$ cat src/rtl/mig_calib_supervisor.sv
// MIG calibration supervisor: sequences the reset timer enable, waits for
// MIG release and a stable calibration, then releases user logic. Calibration
// timeout or loss re-runs the MIG reset with bounded retries, then faults.
module mig_calib_supervisor #(
  parameter int unsigned SYNC_STAGES          = 2,
  parameter int unsigned CALIB_TIMEOUT_CYCLES = 10000000,
  parameter int unsigned TIMEOUT_WIDTH        = 24,
  parameter int unsigned SETTLE_CYCLES        = 256,
  parameter int unsigned BACKOFF_CYCLES       = 16,
  parameter int unsigned MAX_RETRIES          = 3,
  parameter int unsigned RETRY_WIDTH          = 2
) (
  input  logic                   i_Clock,
  input  logic                   i_Reset,
  input  logic                   i_Mig_Reset_Released,
  input  logic                   i_Calib_Complete,
  output logic                   o_Timer_Enable,
  output logic                   o_User_Reset,
  output logic                   o_Ready,
  output logic                   o_Fault,
  output logic [RETRY_WIDTH-1:0] o_Retry_Count
);

  localparam int unsigned SETTLE_W  = (SETTLE_CYCLES > 1) ? $clog2(SETTLE_CYCLES) : 1;
  localparam int unsigned BACKOFF_W = (BACKOFF_CYCLES > 1) ? $clog2(BACKOFF_CYCLES) : 1;

  localparam logic [TIMEOUT_WIDTH-1:0] TMO_LAST     = TIMEOUT_WIDTH'(CALIB_TIMEOUT_CYCLES - 1);
  localparam logic [SETTLE_W-1:0]      SETTLE_LAST  = SETTLE_W'(SETTLE_CYCLES - 1);
  localparam logic [BACKOFF_W-1:0]     BACKOFF_LAST = BACKOFF_W'(BACKOFF_CYCLES - 1);
  localparam logic [RETRY_WIDTH-1:0]   RETRY_MAX    = RETRY_WIDTH'(MAX_RETRIES);

  typedef enum logic [2:0] {
    S_IDLE,
    S_WAIT_RELEASE,
    S_WAIT_CALIB,
    S_SETTLE,
    S_READY,
    S_BACKOFF,
    S_FAULT
  } state_t;

  state_t                   state;
  state_t                   state_next;
  logic [SYNC_STAGES-1:0]   cal_sync;
  logic                     cal_s;
  logic [TIMEOUT_WIDTH-1:0] tmo_cnt;
  logic [SETTLE_W-1:0]      settle_cnt;
  logic [BACKOFF_W-1:0]     backoff_cnt;
  logic                     timed_out;
  logic                     retry_path;
  logic                     retry_inc;
  logic                     timer_enable_d;
  logic                     ready_d;
  logic                     fault_d;

  assign cal_s     = cal_sync[SYNC_STAGES-1];
  assign timed_out = (tmo_cnt >= TMO_LAST);

  // Synchronize the asynchronous calibration-complete status
  always_ff @(posedge i_Clock) begin
    if (i_Reset) begin
      cal_sync <= '0;
    end else begin
      cal_sync <= {cal_sync[SYNC_STAGES-2:0], i_Calib_Complete};
    end
  end

  // State register
  always_ff @(posedge i_Clock) begin
    if (i_Reset) begin
      state <= S_IDLE;
    end else begin
      state <= state_next;
    end
  end

  // Next-state logic, retry decision and output decode of the current state
  always_comb begin
    state_next     = state;
    retry_path     = 1'b0;
    retry_inc      = 1'b0;
    timer_enable_d = 1'b0;
    ready_d        = 1'b0;
    fault_d        = 1'b0;
    case (state)
      S_IDLE: state_next = S_WAIT_RELEASE;
      S_WAIT_RELEASE: begin
        timer_enable_d = 1'b1;
        if (i_Mig_Reset_Released) state_next = S_WAIT_CALIB;
        else if (timed_out)       retry_path = 1'b1;
      end
      S_WAIT_CALIB: begin
        timer_enable_d = 1'b1;
        if (cal_s)          state_next = S_SETTLE;
        else if (timed_out) retry_path = 1'b1;
      end
      S_SETTLE: begin
        timer_enable_d = 1'b1;
        if (!cal_s)                         state_next = S_WAIT_CALIB;
        else if (settle_cnt == SETTLE_LAST) state_next = S_READY;
      end
      S_READY: begin
        timer_enable_d = 1'b1;
        ready_d        = 1'b1;
        if (!cal_s) retry_path = 1'b1;
      end
      S_BACKOFF: begin
        if (backoff_cnt == BACKOFF_LAST) state_next = S_WAIT_RELEASE;
      end
      S_FAULT: fault_d = 1'b1;
      default: state_next = S_IDLE;
    endcase
    if (retry_path) begin
      if (o_Retry_Count < RETRY_MAX) begin
        retry_inc  = 1'b1;
        state_next = S_BACKOFF;
      end else begin
        state_next = S_FAULT;
      end
    end
  end

  // Timeout counter: runs from WAIT_RELEASE entry through WAIT_CALIB and
  // SETTLE without clearing, saturating instead of wrapping
  always_ff @(posedge i_Clock) begin
    if (i_Reset) begin
      tmo_cnt <= '0;
    end else if (state == S_WAIT_RELEASE || state == S_WAIT_CALIB || state == S_SETTLE) begin
      if (tmo_cnt != '1) tmo_cnt <= tmo_cnt + TIMEOUT_WIDTH'(1);
    end else begin
      tmo_cnt <= '0;
    end
  end

  // Settle and backoff counters: zero outside their state, so zero on entry
  always_ff @(posedge i_Clock) begin
    if (i_Reset) begin
      settle_cnt  <= '0;
      backoff_cnt <= '0;
    end else begin
      settle_cnt  <= (state == S_SETTLE)  ? settle_cnt + SETTLE_W'(1)   : '0;
      backoff_cnt <= (state == S_BACKOFF) ? backoff_cnt + BACKOFF_W'(1) : '0;
    end
  end

  // Retry count: bumped on each transition into BACKOFF, bounded by RETRY_MAX
  always_ff @(posedge i_Clock) begin
    if (i_Reset) begin
      o_Retry_Count <= '0;
    end else if (retry_inc) begin
      o_Retry_Count <= o_Retry_Count + RETRY_WIDTH'(1);
    end
  end

  // Registered outputs; ready and user reset come from one decode so they
  // always move on the same edge
  always_ff @(posedge i_Clock) begin
    if (i_Reset) begin
      o_Timer_Enable <= 1'b0;
      o_User_Reset   <= 1'b1;
      o_Ready        <= 1'b0;
      o_Fault        <= 1'b0;
    end else begin
      o_Timer_Enable <= timer_enable_d;
      o_User_Reset   <= ~ready_d;
      o_Ready        <= ready_d;
      o_Fault        <= fault_d;
    end
  end

endmodule

$ cat config.mk
export PLATFORM = asap7
export DESIGN_NAME = mig_calib_supervisor
export DESIGN_NICKNAME = d
export VERILOG_FILES = /design/src/rtl/mig_calib_supervisor.sv
export SDC_FILE = /design/constraint.sdc
export NUM_CORES = 1
export LEC_CHECK = 0
export ABC_CLOCK_PERIOD_IN_PS = 766
export BUFFER_PORTS_ARGS = -buffer_cell BUFx3_ASAP7_75t_R
export CAP_MARGIN = 10
export CELL_PAD_IN_SITES_DETAIL_PLACEMENT = 0
export CELL_PAD_IN_SITES_GLOBAL_PLACEMENT = 1
export CORE_ASPECT_RATIO = 1.4
export CORE_MARGIN = 2
export CORE_UTILIZATION = 29
export CORNER = WC
export DETAILED_ROUTE_END_ITERATION = 6
export GPL_ROUTABILITY_DRIVEN = 0
export PLACE_DENSITY = 0.53
export REMOVE_ABC_BUFFERS = 1
export SLEW_MARGIN = 20
export SYNTH_ARGS = -nofsm -noshare
export SYNTH_HDL_FRONTEND = slang
export SYNTH_SLANG_ARGS = --single-unit
export TNS_END_PERCENT = 100
$ cat constraint.sdc
# times in ps, capacitances in fF
create_clock -name i_Clock -period 766 [get_ports i_Clock]
set_input_delay 153.2 -clock i_Clock [delete_from_list [all_inputs] [get_ports i_Clock]]
set_output_delay 153.2 -clock i_Clock [all_outputs]
set_load 5 [all_outputs]
==> results of run 1 <==
worst max-delay path, cell delays in order, from the launching register on:
cell      delay (ps)
DFFHQNx1         116
OR4x1             91
OR4x1             79
OR5x2            105
OR5x1             93
XOR2x2            59
AND2x4            26
power groups by stage:
stage               logic [mW]  registers [mW]  clock network, mW
floorplan               0.0240          0.0712                  0
global placement        0.0299          0.0721                  0
detailed placement      0.0298          0.0721                  0
CTS                     0.0298          0.0695             0.0429
global route            0.0312          0.0699             0.0446
finish                  0.0294          0.0695             0.0418
worst min-delay path by stage:
stage                           startpoint                endpoint  slack, ps  cells after the start
detailed placement  cal_sync[0]$_SDFF_PP0_  cal_sync[1]$_SDFF_PP0_         72                      1
CTS                 cal_sync[0]$_SDFF_PP0_  cal_sync[1]$_SDFF_PP0_         72                      1
global placement    cal_sync[0]$_SDFF_PP0_  cal_sync[1]$_SDFF_PP0_         72                      1
finish              cal_sync[0]$_SDFF_PP0_  cal_sync[1]$_SDFF_PP0_         71                      1
global route        cal_sync[0]$_SDFF_PP0_  cal_sync[1]$_SDFF_PP0_         74                      1
floorplan           cal_sync[0]$_SDFF_PP0_  cal_sync[1]$_SDFF_PP0_         70                      1
cell usage after synthesis (all sizes together):
cell / number / area, um^2
NAND3: 2 / 0.321
OR2: 10 / 0.904
AO32: 1 / 0.117
OR4: 10 / 1.06
AND4: 2 / 0.204
AOI21: 2 / 0.233
AND5: 2 / 0.233
AND2: 12 / 1.11
AND3: 31 / 2.74
XNOR2: 1 / 0.160
NAND2: 23 / 2.01
OR5: 5 / 0.598
OA21: 6 / 0.612
BUF: 12 / 0.875
OR3: 22 / 1.92
NOR3: 1 / 0.160
NOR2: 10 / 0.875
OA211: 4 / 0.467
AO21: 5 / 0.437
DFFHQN: 47 / 13.7
OAI21: 8 / 0.933
INV: 17 / 0.744
XOR2: 5 / 0.802
AOI211: 1 / 0.175
AO221: 2 / 0.292
cell families (layout without fill, tap and decap cells):
kind of cell / count (synthesis) / count (layout) / synth area share
flops: 47 / 47 / 0.432
simple gates: 130 / 130 / 0.383
compound gates: 29 / 29 / 0.103
buf+inv: 29 / 35 / 0.0511
xor+xnor: 6 / 6 / 0.0304
cell type report:
type | count | area (um^2) | area share
multi-input combinational | 165 | 16.4 | 0.462
timing repair buffer | 10 | 0.860 | 0.0242
inverter | 17 | 0.744 | 0.0210
clock buffer | 7 | 1.06 | 0.0300
sequential | 47 | 13.7 | 0.386
clock inverter | 1 | 0.102 | 0.00288
tap | 90 | 2.62 | 0.0740
layer usage:
metal	global-route usage	share of wire	routed length [um]	vias to the layer above
M7	0	0	0	-
M2	0.0670	0.42	225	1075
M4	0.0109	0.034	18	9
M6	0	0	0	0
M1	-	-	-	844
M3	0.0656	0.52	273	30
M5	0.0118	0.025	13	0
cells in the final DEF, fill, tap and decap left out, drive strengths merged:
cell type	Yosys	final
OA21	6	6
AND5	2	2
OA211	4	4
AO221	2	2
OR3	22	22
DFFHQN	47	47
AND4	2	2
AO32	1	1
OR5	5	5
AND3	31	31
NAND2	23	23
AND2	12	12
BUF	12	17
AOI21	2	2
OR2	10	10
NOR2	10	10
NAND3	2	2
OR4	10	10
XNOR2	1	1
INV	17	18
NOR3	1	1
AOI211	1	1
OAI21	8	8
XOR2	5	5
AO21	5	5
flip-flops by register name, summed over array words and instances, names as in the netlist:
| signal | flops |
|---|---|
| o_Timer_Enable | 1 |
| cal_sync | 2 |
| settle_cnt | 8 |
| tmo_cnt | 24 |
| o_User_Reset | 1 |
| o_Fault | 1 |
| backoff_cnt | 4 |
| o_Ready | 1 |
| state | 3 |
| o_Retry_Count | 2 |
==> impl_results.md, run 1 <==
- Clock Power Share: 0.297
- Final Hold Viols: 0
- MaxCap Viol Count: 0
- Initial Util: 0.298
- Hold Path Class: flop to flop
- Final setup vio count: 0
- CTS tree: built
- Clock transition at the registers of the reported paths: 43 ps
- Relative slew margins: 0.481
- Sequential share of the synthesized area: 0.432
- Cell variety after synth: 30
- TritonRoute pass-1 iters: 3
- Final instance area: 35.5 um^2
- Fin util: 0.334
- Critical Path Start: tmo_cnt[0]$_SDFFE_PP0P_
- Hold WS: 71.1 ps
- Clock Tree Buf Depth: 2
- Syn. warnings: 1
- Power consumption: 0.141 mW
- Row count: 45
- Leakage: 423 nW
- DRC: 0
- Seq pwr share: 0.494
- Critical Path End: tmo_cnt[21]$_SDFFE_PP0P_
- CTS HTree Levels: 2
- Hold buffers post-CTS: 0
- Fin cells: 337
- CP endpoint kind: flop
- Fmax: 1.70 GHz
- Syn Std Cell Area: 31.7 um^2
- Final antenna-violating net count: 0
- Total CTS buffers: 5
- DR WL/cell: 1.57 um
- Worst-Margin Slew: 166 ps
- Worst Setup Start Kind: flop
- Filler Cell Count: 532
- I/O pin total: 10
- Vias in the first global route: 1843
- Pre-CTS WS: 179 ps
- Max IR drop VDD: 1280 uV
- Status: completed
- Cell Pwr Density: 3970 nW/um^2
- Die Area: 210 um^2
- Required time worst endpoint: 833 ps
- CP Max Fanout: 6
- Routed via count: 1958
- Tot GR Track Use: 0.0321
- Area Overhead vs Synth: 11.9%
- Critical R2R Capture: tmo_cnt[21]$_SDFFE_PP0P_
- Port Buf Inserts: 9
- Min Tclk post-route: 588 ps
- Largest net degree at the start of global routing: 16
- Root buffer cell: BUFx4
- Post-Syn Area per Cell: 0.132 um^2
- Sw Ratio: 0.296
- Internal Power: 0.0987 mW
- DP Cell Count: 329
- Combinational fraction of design power: 0.209
- Crit share post-route: 0.768
- Placed instance area: 34.3 um^2
- Layout cell share with drive strength beyond 1: 0.251
- Latest clock arrival within the worst-skew pair: 85 ps
- Unrepaired setup endpoints after global routing: false
- Die Y: 16.4 um
- Final Worst Setup Slack: 178 ps
- Clock Skew: 6.22 ps
- CORE AREA: 106 um^2
- Post_cts resized: 0
- Die X: 12.8 um
- Initial drt markers: 30
- Setup bufs post-CTS: 0
- Grt ovf: 0
- Worst Setup Path Type: flop to flop
- Final count of pins violating max slew: 0
- Worst r2r src: tmo_cnt[0]$_SDFFE_PP0P_
- Clock sinks: 47
- Net Switching: 0.0416 mW
- #FFs+latches synth: 47
- Arrival @ worst endpoint: 656 ps
- Cell count after synthesis: 241
- DPL Wire Length: 391 um
- First-pass GRT wire length: 872 um
- Final nets: 250
- Reg2reg path depth: 6
- Via density: 5.81
- Setup tns final: 0 ps
- Worst R2R Setup Slack: 178 ps
- Total Wirelength: 530 um
- N_diodes: 0
(Power assumes the default switching activity.)
==> run 2, diff against run 1 <==
ABC_AREA = 1   (was not set)
ABC_CLOCK_PERIOD_IN_PS = 580   (was 766)
PLACE_DENSITY = 0.54   (was 0.53)
clock period = 580 ps   (was 766 ps; I/O delays follow)
==> run 2 against run 1 <==
Effect of this change:
- register-to-register slack worse by 61 ps
- largest power group unchanged
- combinational power grew 100%
- worst hold slack worse by 19 ps
- clock power grew 10%
- wire length rose by 15%
- non-clock buffer count decreased by 1
- sequential power rose by 32%
- critical path depth rose by 2
- utilization increased by 0.11 points
==> impl_results.md, run 2 <==
- Largest net degree at the start of global routing: 19 (+3)
- First-pass GRT wire length: 1010 um (+16%)
- Xor/xnor share of the synthesized area: 0.0697 (+0.0393)
- Top post-synthesis cells by area: DFFHQNx1 (37%), NOR2x1 (7.4%), OA21x2 (6.7%), XOR2x2 (5.7%), INVx1 (5.6%)
- Most frequent cells after synthesis: DFFHQNx1 (47), INVx1 (47), NOR2x1 (31)
- Sequential share of the synthesized area: 0.372 (-0.0603)
- Pre-CTS WS: 121 ps (-58.0 ps)
- Row count: 48 (+6.7%)
- Setup tns final: 0 ps (unchanged)
- Most frequent cells in the layout: INVx1 (47), DFFHQNx1 (47), NOR2x1 (31), OA21x2 (24), NAND2x1 (21)
- Final nets: 306 (+22%)
- Max reg flops: 24 (unchanged)
- Total CTS buffers: 5 (unchanged)
- Fmax: 2.16 GHz (+27%)
- Cell Pwr Density: 4800 nW/um^2 (+21%)
- #FFs+latches synth: 47 (unchanged)
- Regs by FF count: tmo_cnt: 24 flops, settle_cnt: 8 flops, backoff_cnt: 4 flops
- Worst-Margin Slew: 124 ps (-42.4 ps)
- Relative slew margins: 0.614 (+0.133)
- Worst Setup Path Type: flop to flop
- Die X: 13.5 um (+5.4%)
- Hold Path Class: input port to flop
- Root buffer cell: BUFx4
- TritonRoute pass-1 iters: 2 (-1)
- CP endpoint kind: flop
- Clock Skew: 5.42 ps (-0.808 ps)
- Status: completed
- Die Area: 234 um^2 (+12%)
- Filler Cell Count: 611 (+15%)
- Tot GR Track Use: 0.0337 (+0.00168)
- Cell variety after synth: 30 (unchanged)
- Via density: 5.30 (-8.8%)
- Min Tclk post-route: 464 ps (-125 ps)
- Cell count after synthesis: 290 (+20%)
- Crit share post-route: 0.799 (+0.0312)
- Latest clock arrival within the worst-skew pair: 84 ps (about the same)
- Simple logic cell fraction of the synthesized area: 0.302 (-0.0815)
- Critical path, cell by cell: NAND2x1, NOR2x1, AOI21x1, OAI21x1, AOI21x1, NOR2x1, OAI21x1, AOI21x1
- Max IR drop VDD: 1270 uV (-1.0%)
- Prevailing post-synth register cell: DFFHQNx1
- CTS tree: built
- DRC: 0 (unchanged)
- Syn Std Cell Area: 36.8 um^2 (+16%)
- Slowest CP cell: DFFHQNx1
- Arrival @ worst endpoint: 545 ps (-110 ps)
- Clock sinks: 47 (unchanged)
- Required time worst endpoint: 662 ps (-172 ps)
- Post-synthesis compound-gate area fraction: 0.181 (+0.0775)
- Worst Setup Start Kind: flop
- Final setup vio count: 0 (unchanged)
- CP Max Fanout: 8 (+2)
- Grt ovf: 0 (unchanged)
- CTS HTree Levels: 2 (unchanged)
- MaxCap Viol Count: 0 (unchanged)
- Post-synthesis adder-cell area fraction: 0 (unchanged)
- CORE AREA: 122 um^2 (+15%)
- Share of the synthesized area in the top cell type: 0.372 (-0.0603)
- Cell repeated most along the worst path: AOI21x1
- Synth async-reset ratio: 0 (unchanged)
- Final Hold Viols: 0 (unchanged)
- Layout cell share with drive strength beyond 1: 0.294 (+0.0427)
- Largest family of logic cells by synthesized area: simple AND/OR/NAND/NOR gates
- Leakage: 486 nW (+15%)
- Post-Syn Area per Cell: 0.127 um^2 (-3.4%)
- N_diodes: 0 (unchanged)
- Initial Util: 0.301 (+0.00250)
- Post_cts resized: 0 (unchanged)
- DR WL/cell: 1.53 um (-2.6%)
- Syn. warnings: 1 (unchanged)
- Hold buffers post-CTS: 0 (unchanged)
- I/O pin total: 10 (unchanged)
- Die Y: 17.3 um (+5.9%)
- Initial drt markers: 21 (-30%)
- Final antenna-violating net count: 0 (unchanged)
- Port Buf Inserts: 9 (unchanged)
- Unrepaired setup endpoints after global routing: false
- Final count of pins violating max slew: 0 (unchanged)
- DPL Wire Length: 489 um (+25%)
- Clock Tree Buf Depth: 2 (unchanged)
- Max stage delay on crit path: 126 ps (+10 ps)
- Area Overhead vs Synth: 11.4%
- Clock transition at the registers of the reported paths: 42 ps (about the same)
- Setup bufs post-CTS: 0 (unchanged)
- Yosys top cell by area: DFFHQNx1
- Routed via count: 2115 (+8.0%)
- Total Wirelength: 611 um (+15%)
- Hold WS: 52.2 ps (-19.0 ps)
- Final Worst Setup Slack: 116 ps (-61.2 ps)
- Vias in the first global route: 2172 (+18%)
- Largest Register: tmo_cnt
==> run 2: layout make-up <==
class | count | area (um^2) | share of cell area
Inverter | 54 | 2.49 | 0.0608
Multi-Input combinational cell | 185 | 20.3 | 0.496
Sequential cell | 47 | 13.7 | 0.334
Clock buffer | 7 | 0.831 | 0.0203
Tap cell | 96 | 2.80 | 0.0683
Clock inverter | 1 | 0.0729 | 0.00178
Timing Repair Buffer | 9 | 0.787 | 0.0192
==> run 2: metrics by stage <==
step                instance area (um^2)  std cells  power (mW)  utilization
floorplan                           36.5        286       0.145            -
finish                              41.0        399       0.197        0.335
global route                        41.0        399       0.205        0.335
detailed placement                  40.1        391       0.155        0.328
global placement                    40.1        391       0.155        0.328
CTS                                 41.0        399       0.199        0.335
==> run 2: kinds of logic (layout without fill, tap and decap cells) <==
kind of cell	Yosys count	after routing
xor+xnor	16	16
buf+inv	58	71
compound gates	61	61
simple gates	108	108
flops	47	47
==> run 2: report_power, final <==
group	total [mW]	switching, mW	leakage, nW	internal [mW]
clock	0.0460	0.0251	15.4	0.0209
combinational	0.0592	0.0353	350	0.0235
sequential	0.0916	0.00686	120	0.0846
==> run 2: critical path: cells and delay by family, from the launching register on <==
| family | cells | cell delay [ps] |
|---|---|---|
| flops | 1 | 126 |
| compound gates | 5 | 196 |
| simple gates | 3 | 136 |
==> run 2: final timing paths <==
path	startpoint	to	depth (start not counted)	slack [ps]
setup / recovery	state[2]$_SDFFE_PP0P_	state[0]$_SDFFE_PP0P_	8	116
hold reg to reg	cal_sync[0]$_SDFF_PP0_	cal_sync[1]$_SDFF_PP0_	1	72
hold / removal	i_Reset	state[1]$_SDFFE_PP0P_	2	52
setup reg to reg	state[2]$_SDFFE_PP0P_	state[0]$_SDFFE_PP0P_	8	116
==> run 2: metal layers <==
metal,wire length [um],GRT usage
M7,0,0
M6,0,0
M5,14,0.0116
M4,20,0.0105
M3,354,0.0779
M2,222,0.0614
==> run 3, diff against run 2 <==
ABC_AREA = 0   (was 1)
ABC_CLOCK_PERIOD_IN_PS = 490   (was 580)
PLACE_DENSITY = 0.53   (was 0.54)
clock period = 490 ps   (was 580 ps; I/O delays follow)
==> run 3 against run 2 <==
Effect of this change:
- the run now ends with setup timing unresolved
- register-to-register slack lost 120 ps
- die area is 10% lower
- clock power up 73%
- setup slack worse by 120 ps
- fmax down 6.1%
- flip-flop and latch count did not move
- critical endpoint is now tmo_cnt[21]$_SDFFE_PP0P_
==> impl_results.md, run 3 (synthesis results as in run 1) <==
- Required time worst endpoint: 557 ps (-105 ps)
- Clock Tree Buf Depth: 2 (unchanged)
- Most common cell after layout, fill and taps aside: DFFHQNx1
- CTS tree: built
- Regs by FF count: tmo_cnt: 24 flops, settle_cnt: 8 flops, backoff_cnt: 4 flops
- N_diodes: 0 (unchanged)
- Total CTS buffers: 5 (unchanged)
- Fin cells: 372 (-6.8%)
- Final Worst Setup Slack: -3.60 ps (-120 ps)
- Clock sinks: 47 (unchanged)
- Tot GR Track Use: 0.0341 (+0.000352)
- Sw Ratio: 0.280 (-0.0615)
- First-pass GRT wire length: 941 um (-6.8%)
- DPL Wire Length: 439 um (-10%)
- Placed instance area: 37.0 um^2 (-7.7%)
- Max IR drop VDD: 2010 uV (+59%)
- Largest net degree at the start of global routing: 18 (-1)
- Final nets: 285 (-6.9%)
- Final count of pins violating max slew: 0 (unchanged)
- Grt ovf: 0 (unchanged)
- Most frequent cells in the layout: DFFHQNx1 (47), BUFx2 (33), AND3x1 (29), NAND2x1 (23), OR3x1 (22)
- Worst Setup Start Kind: flop
- Pre-CTS WS: -13.8 ps (-134 ps)
- Final setup vio count: 1 (+1)
- DRC: 0 (unchanged)
- Initial Util: 0.298 (-0.00250)
- DP Cell Count: 363 (-7.2%)
- Clock Skew: 6.62 ps (+1.20 ps)
- Clock Power Share: 0.333 (+0.099)
- Largest Register: tmo_cnt
- Via density: 5.72 (+7.8%)
- Max reg flops: 24 (unchanged)
- CORE AREA: 106 um^2 (-13%)
- Layout cell share with drive strength beyond 1: 0.348 (+0.0538)
- M4 wire len: 28 um (+40%)
- Hold WS: 30.7 ps (-21.5 ps)
- Final antenna-violating net count: 0 (unchanged)
- Unrepaired setup endpoints after global routing: true
- Max stage delay on crit path: 89 ps (-37 ps)
- Total Wirelength: 559 um (-8.5%)
- Initial drt markers: 44 (+110%)
- CTS HTree Levels: 2 (unchanged)
- Relative slew margins: 0.650 (+0.0365)
- Failing checks: setup timing
- Latest clock arrival within the worst-skew pair: 86 ps (about the same)
- Routed length on M3: 308 um (-13%)
- Cell Pwr Density: 6180 nW/um^2 (+29%)
- Critical path, cell by cell: OR4x1, OR4x1, OR5x2, OR5x1, XOR2x2, AND2x4
- Slowest CP cell: OR5x2
- Arrival @ worst endpoint: 560 ps (+15 ps)
- Clock transition at the registers of the reported paths: 44 ps (+2 ps)
- DR WL/cell: 1.50 um (-1.9%)
- Hold Path Class: input port to flop
- CP Max Fanout: 3 (-5)
- Fmax: 2.03 GHz (-6.1%)
- Area Overhead vs Synth: 21.8%
- Combinational fraction of design power: 0.233 (-0.068)
- Routed via count: 2126 (+0.52%)
- Port Buf Inserts: 9 (unchanged)
- Cell repeated most along the worst path: OR4x1
- Die Area: 210 um^2 (-10%)
- Hold buffers post-CTS: 0 (unchanged)
- MaxCap Viol Count: 0 (unchanged)
- Final instance area: 38.6 um^2 (-5.9%)
- Root buffer cell: BUFx4
- CP endpoint kind: flop
- I/O pin total: 10 (unchanged)
- Die X: 12.8 um (-5.1%)
- Row count: 45 (-6.3%)
- DRT M2 WL: 206 um (-7.2%)
- TritonRoute pass-1 iters: 3 (+1)
- Worst-Margin Slew: 112 ps (-11.7 ps)
- Status: finished with violations
- Min Tclk post-route: 494 ps (+30.0 ps)
- Leakage: 498 nW (+2.3%)
- Filler Cell Count: 536 (-12%)
- Die Y: 16.4 um (-5.6%)
- Final Hold Viols: 0 (unchanged)
- Vias in the first global route: 2091 (-3.7%)
- Worst Setup Path Type: flop to flop
- Seq pwr share: 0.435 (-0.031)
- Internal Power: 0.171 mW (+33%)
- Net Switching: 0.0668 mW (-0.58%)
- Crit share post-route: 1.01 (+0.208)
- Setup tns final: -3.60 ps (-3.60 ps)
-- run 3: changes by cell type in the layout (fill, tap and decap cells not counted), moves of 13 or more --
cell	before	now
BUFx2	0	33
INVx1	47	17
NOR2x1	31	10
OR3x1	3	22
OA21x2	24	6
AND3x1	15	29
AOI21x1	15	2
-- run 3: power groups by stage --
stage / sequential (mW) / combinational (mW) / clock, mW
final: 0.104 / 0.0555 / 0.0794
after CTS: 0.104 / 0.0561 / 0.0812
after floorplan: 0.111 / 0.0373 / 0
after global placement: 0.108 / 0.0560 / 0
after detailed placement: 0.108 / 0.0559 / 0
after global routing: 0.104 / 0.0588 / 0.0841
-- run 3: timing repair --
item | CTS | global route
hold endpoints to repair | 0 | 0
setup endpoints to repair | 1 | 2
resized for setup | 0 | 1
setup buffers | 0 | 1
pin swaps | 5 | 3
-- run 3: path summary, 6_finish.rpt --
| path | depth (start not counted) | to | start | slack (ps) |
|---|---|---|---|---|
| setup / recovery | 6 | tmo_cnt[21]$_SDFFE_PP0P_ | tmo_cnt[1]$_SDFFE_PP0P_ | -4 |
| hold / removal | 2 | state[2]$_SDFFE_PP0P_ | i_Reset | 31 |
| setup reg to reg | 6 | tmo_cnt[21]$_SDFFE_PP0P_ | tmo_cnt[1]$_SDFFE_PP0P_ | -4 |
| hold reg to reg | 1 | cal_sync[1]$_SDFF_PP0_ | cal_sync[0]$_SDFF_PP0_ | 71 |
-- run 3: per-stage QoR --
step	total power, mW	utilization
4_1_cts	0.241	0.362
6_report	0.239	0.363
3_5_place_dp	0.164	0.348
3_3_place_gp	0.164	0.348
5_1_grt	0.247	0.363
2_1_floorplan	0.149	-
-- run 3: final cells by class --
class                   instances  area [um^2]  area share
flip-flops and latches         47         13.7       0.355
inverters                      17        0.744      0.0193
clock inverters                 1        0.117     0.00302
clock buffers                   7         1.39      0.0359
well taps                      90         2.62      0.0680
repair buffers                 45         3.63      0.0941
multi-input cells             165         16.4       0.425
-- run 3: per-layer routing --
layer | global-route usage | share of wire
M7 | 0 | 0
M6 | 0 | 0
M5 | 0.0118 | 0.025
M4 | 0.0100 | 0.050
M3 | 0.0762 | 0.55
M2 | 0.0658 | 0.37
-- run 3: worst max-delay path: cells and delay by family, from the launching register on --
family | cells | cell delay, ps
flops | 1 | 89
xor+xnor | 1 | 58
simple gates | 5 | 329
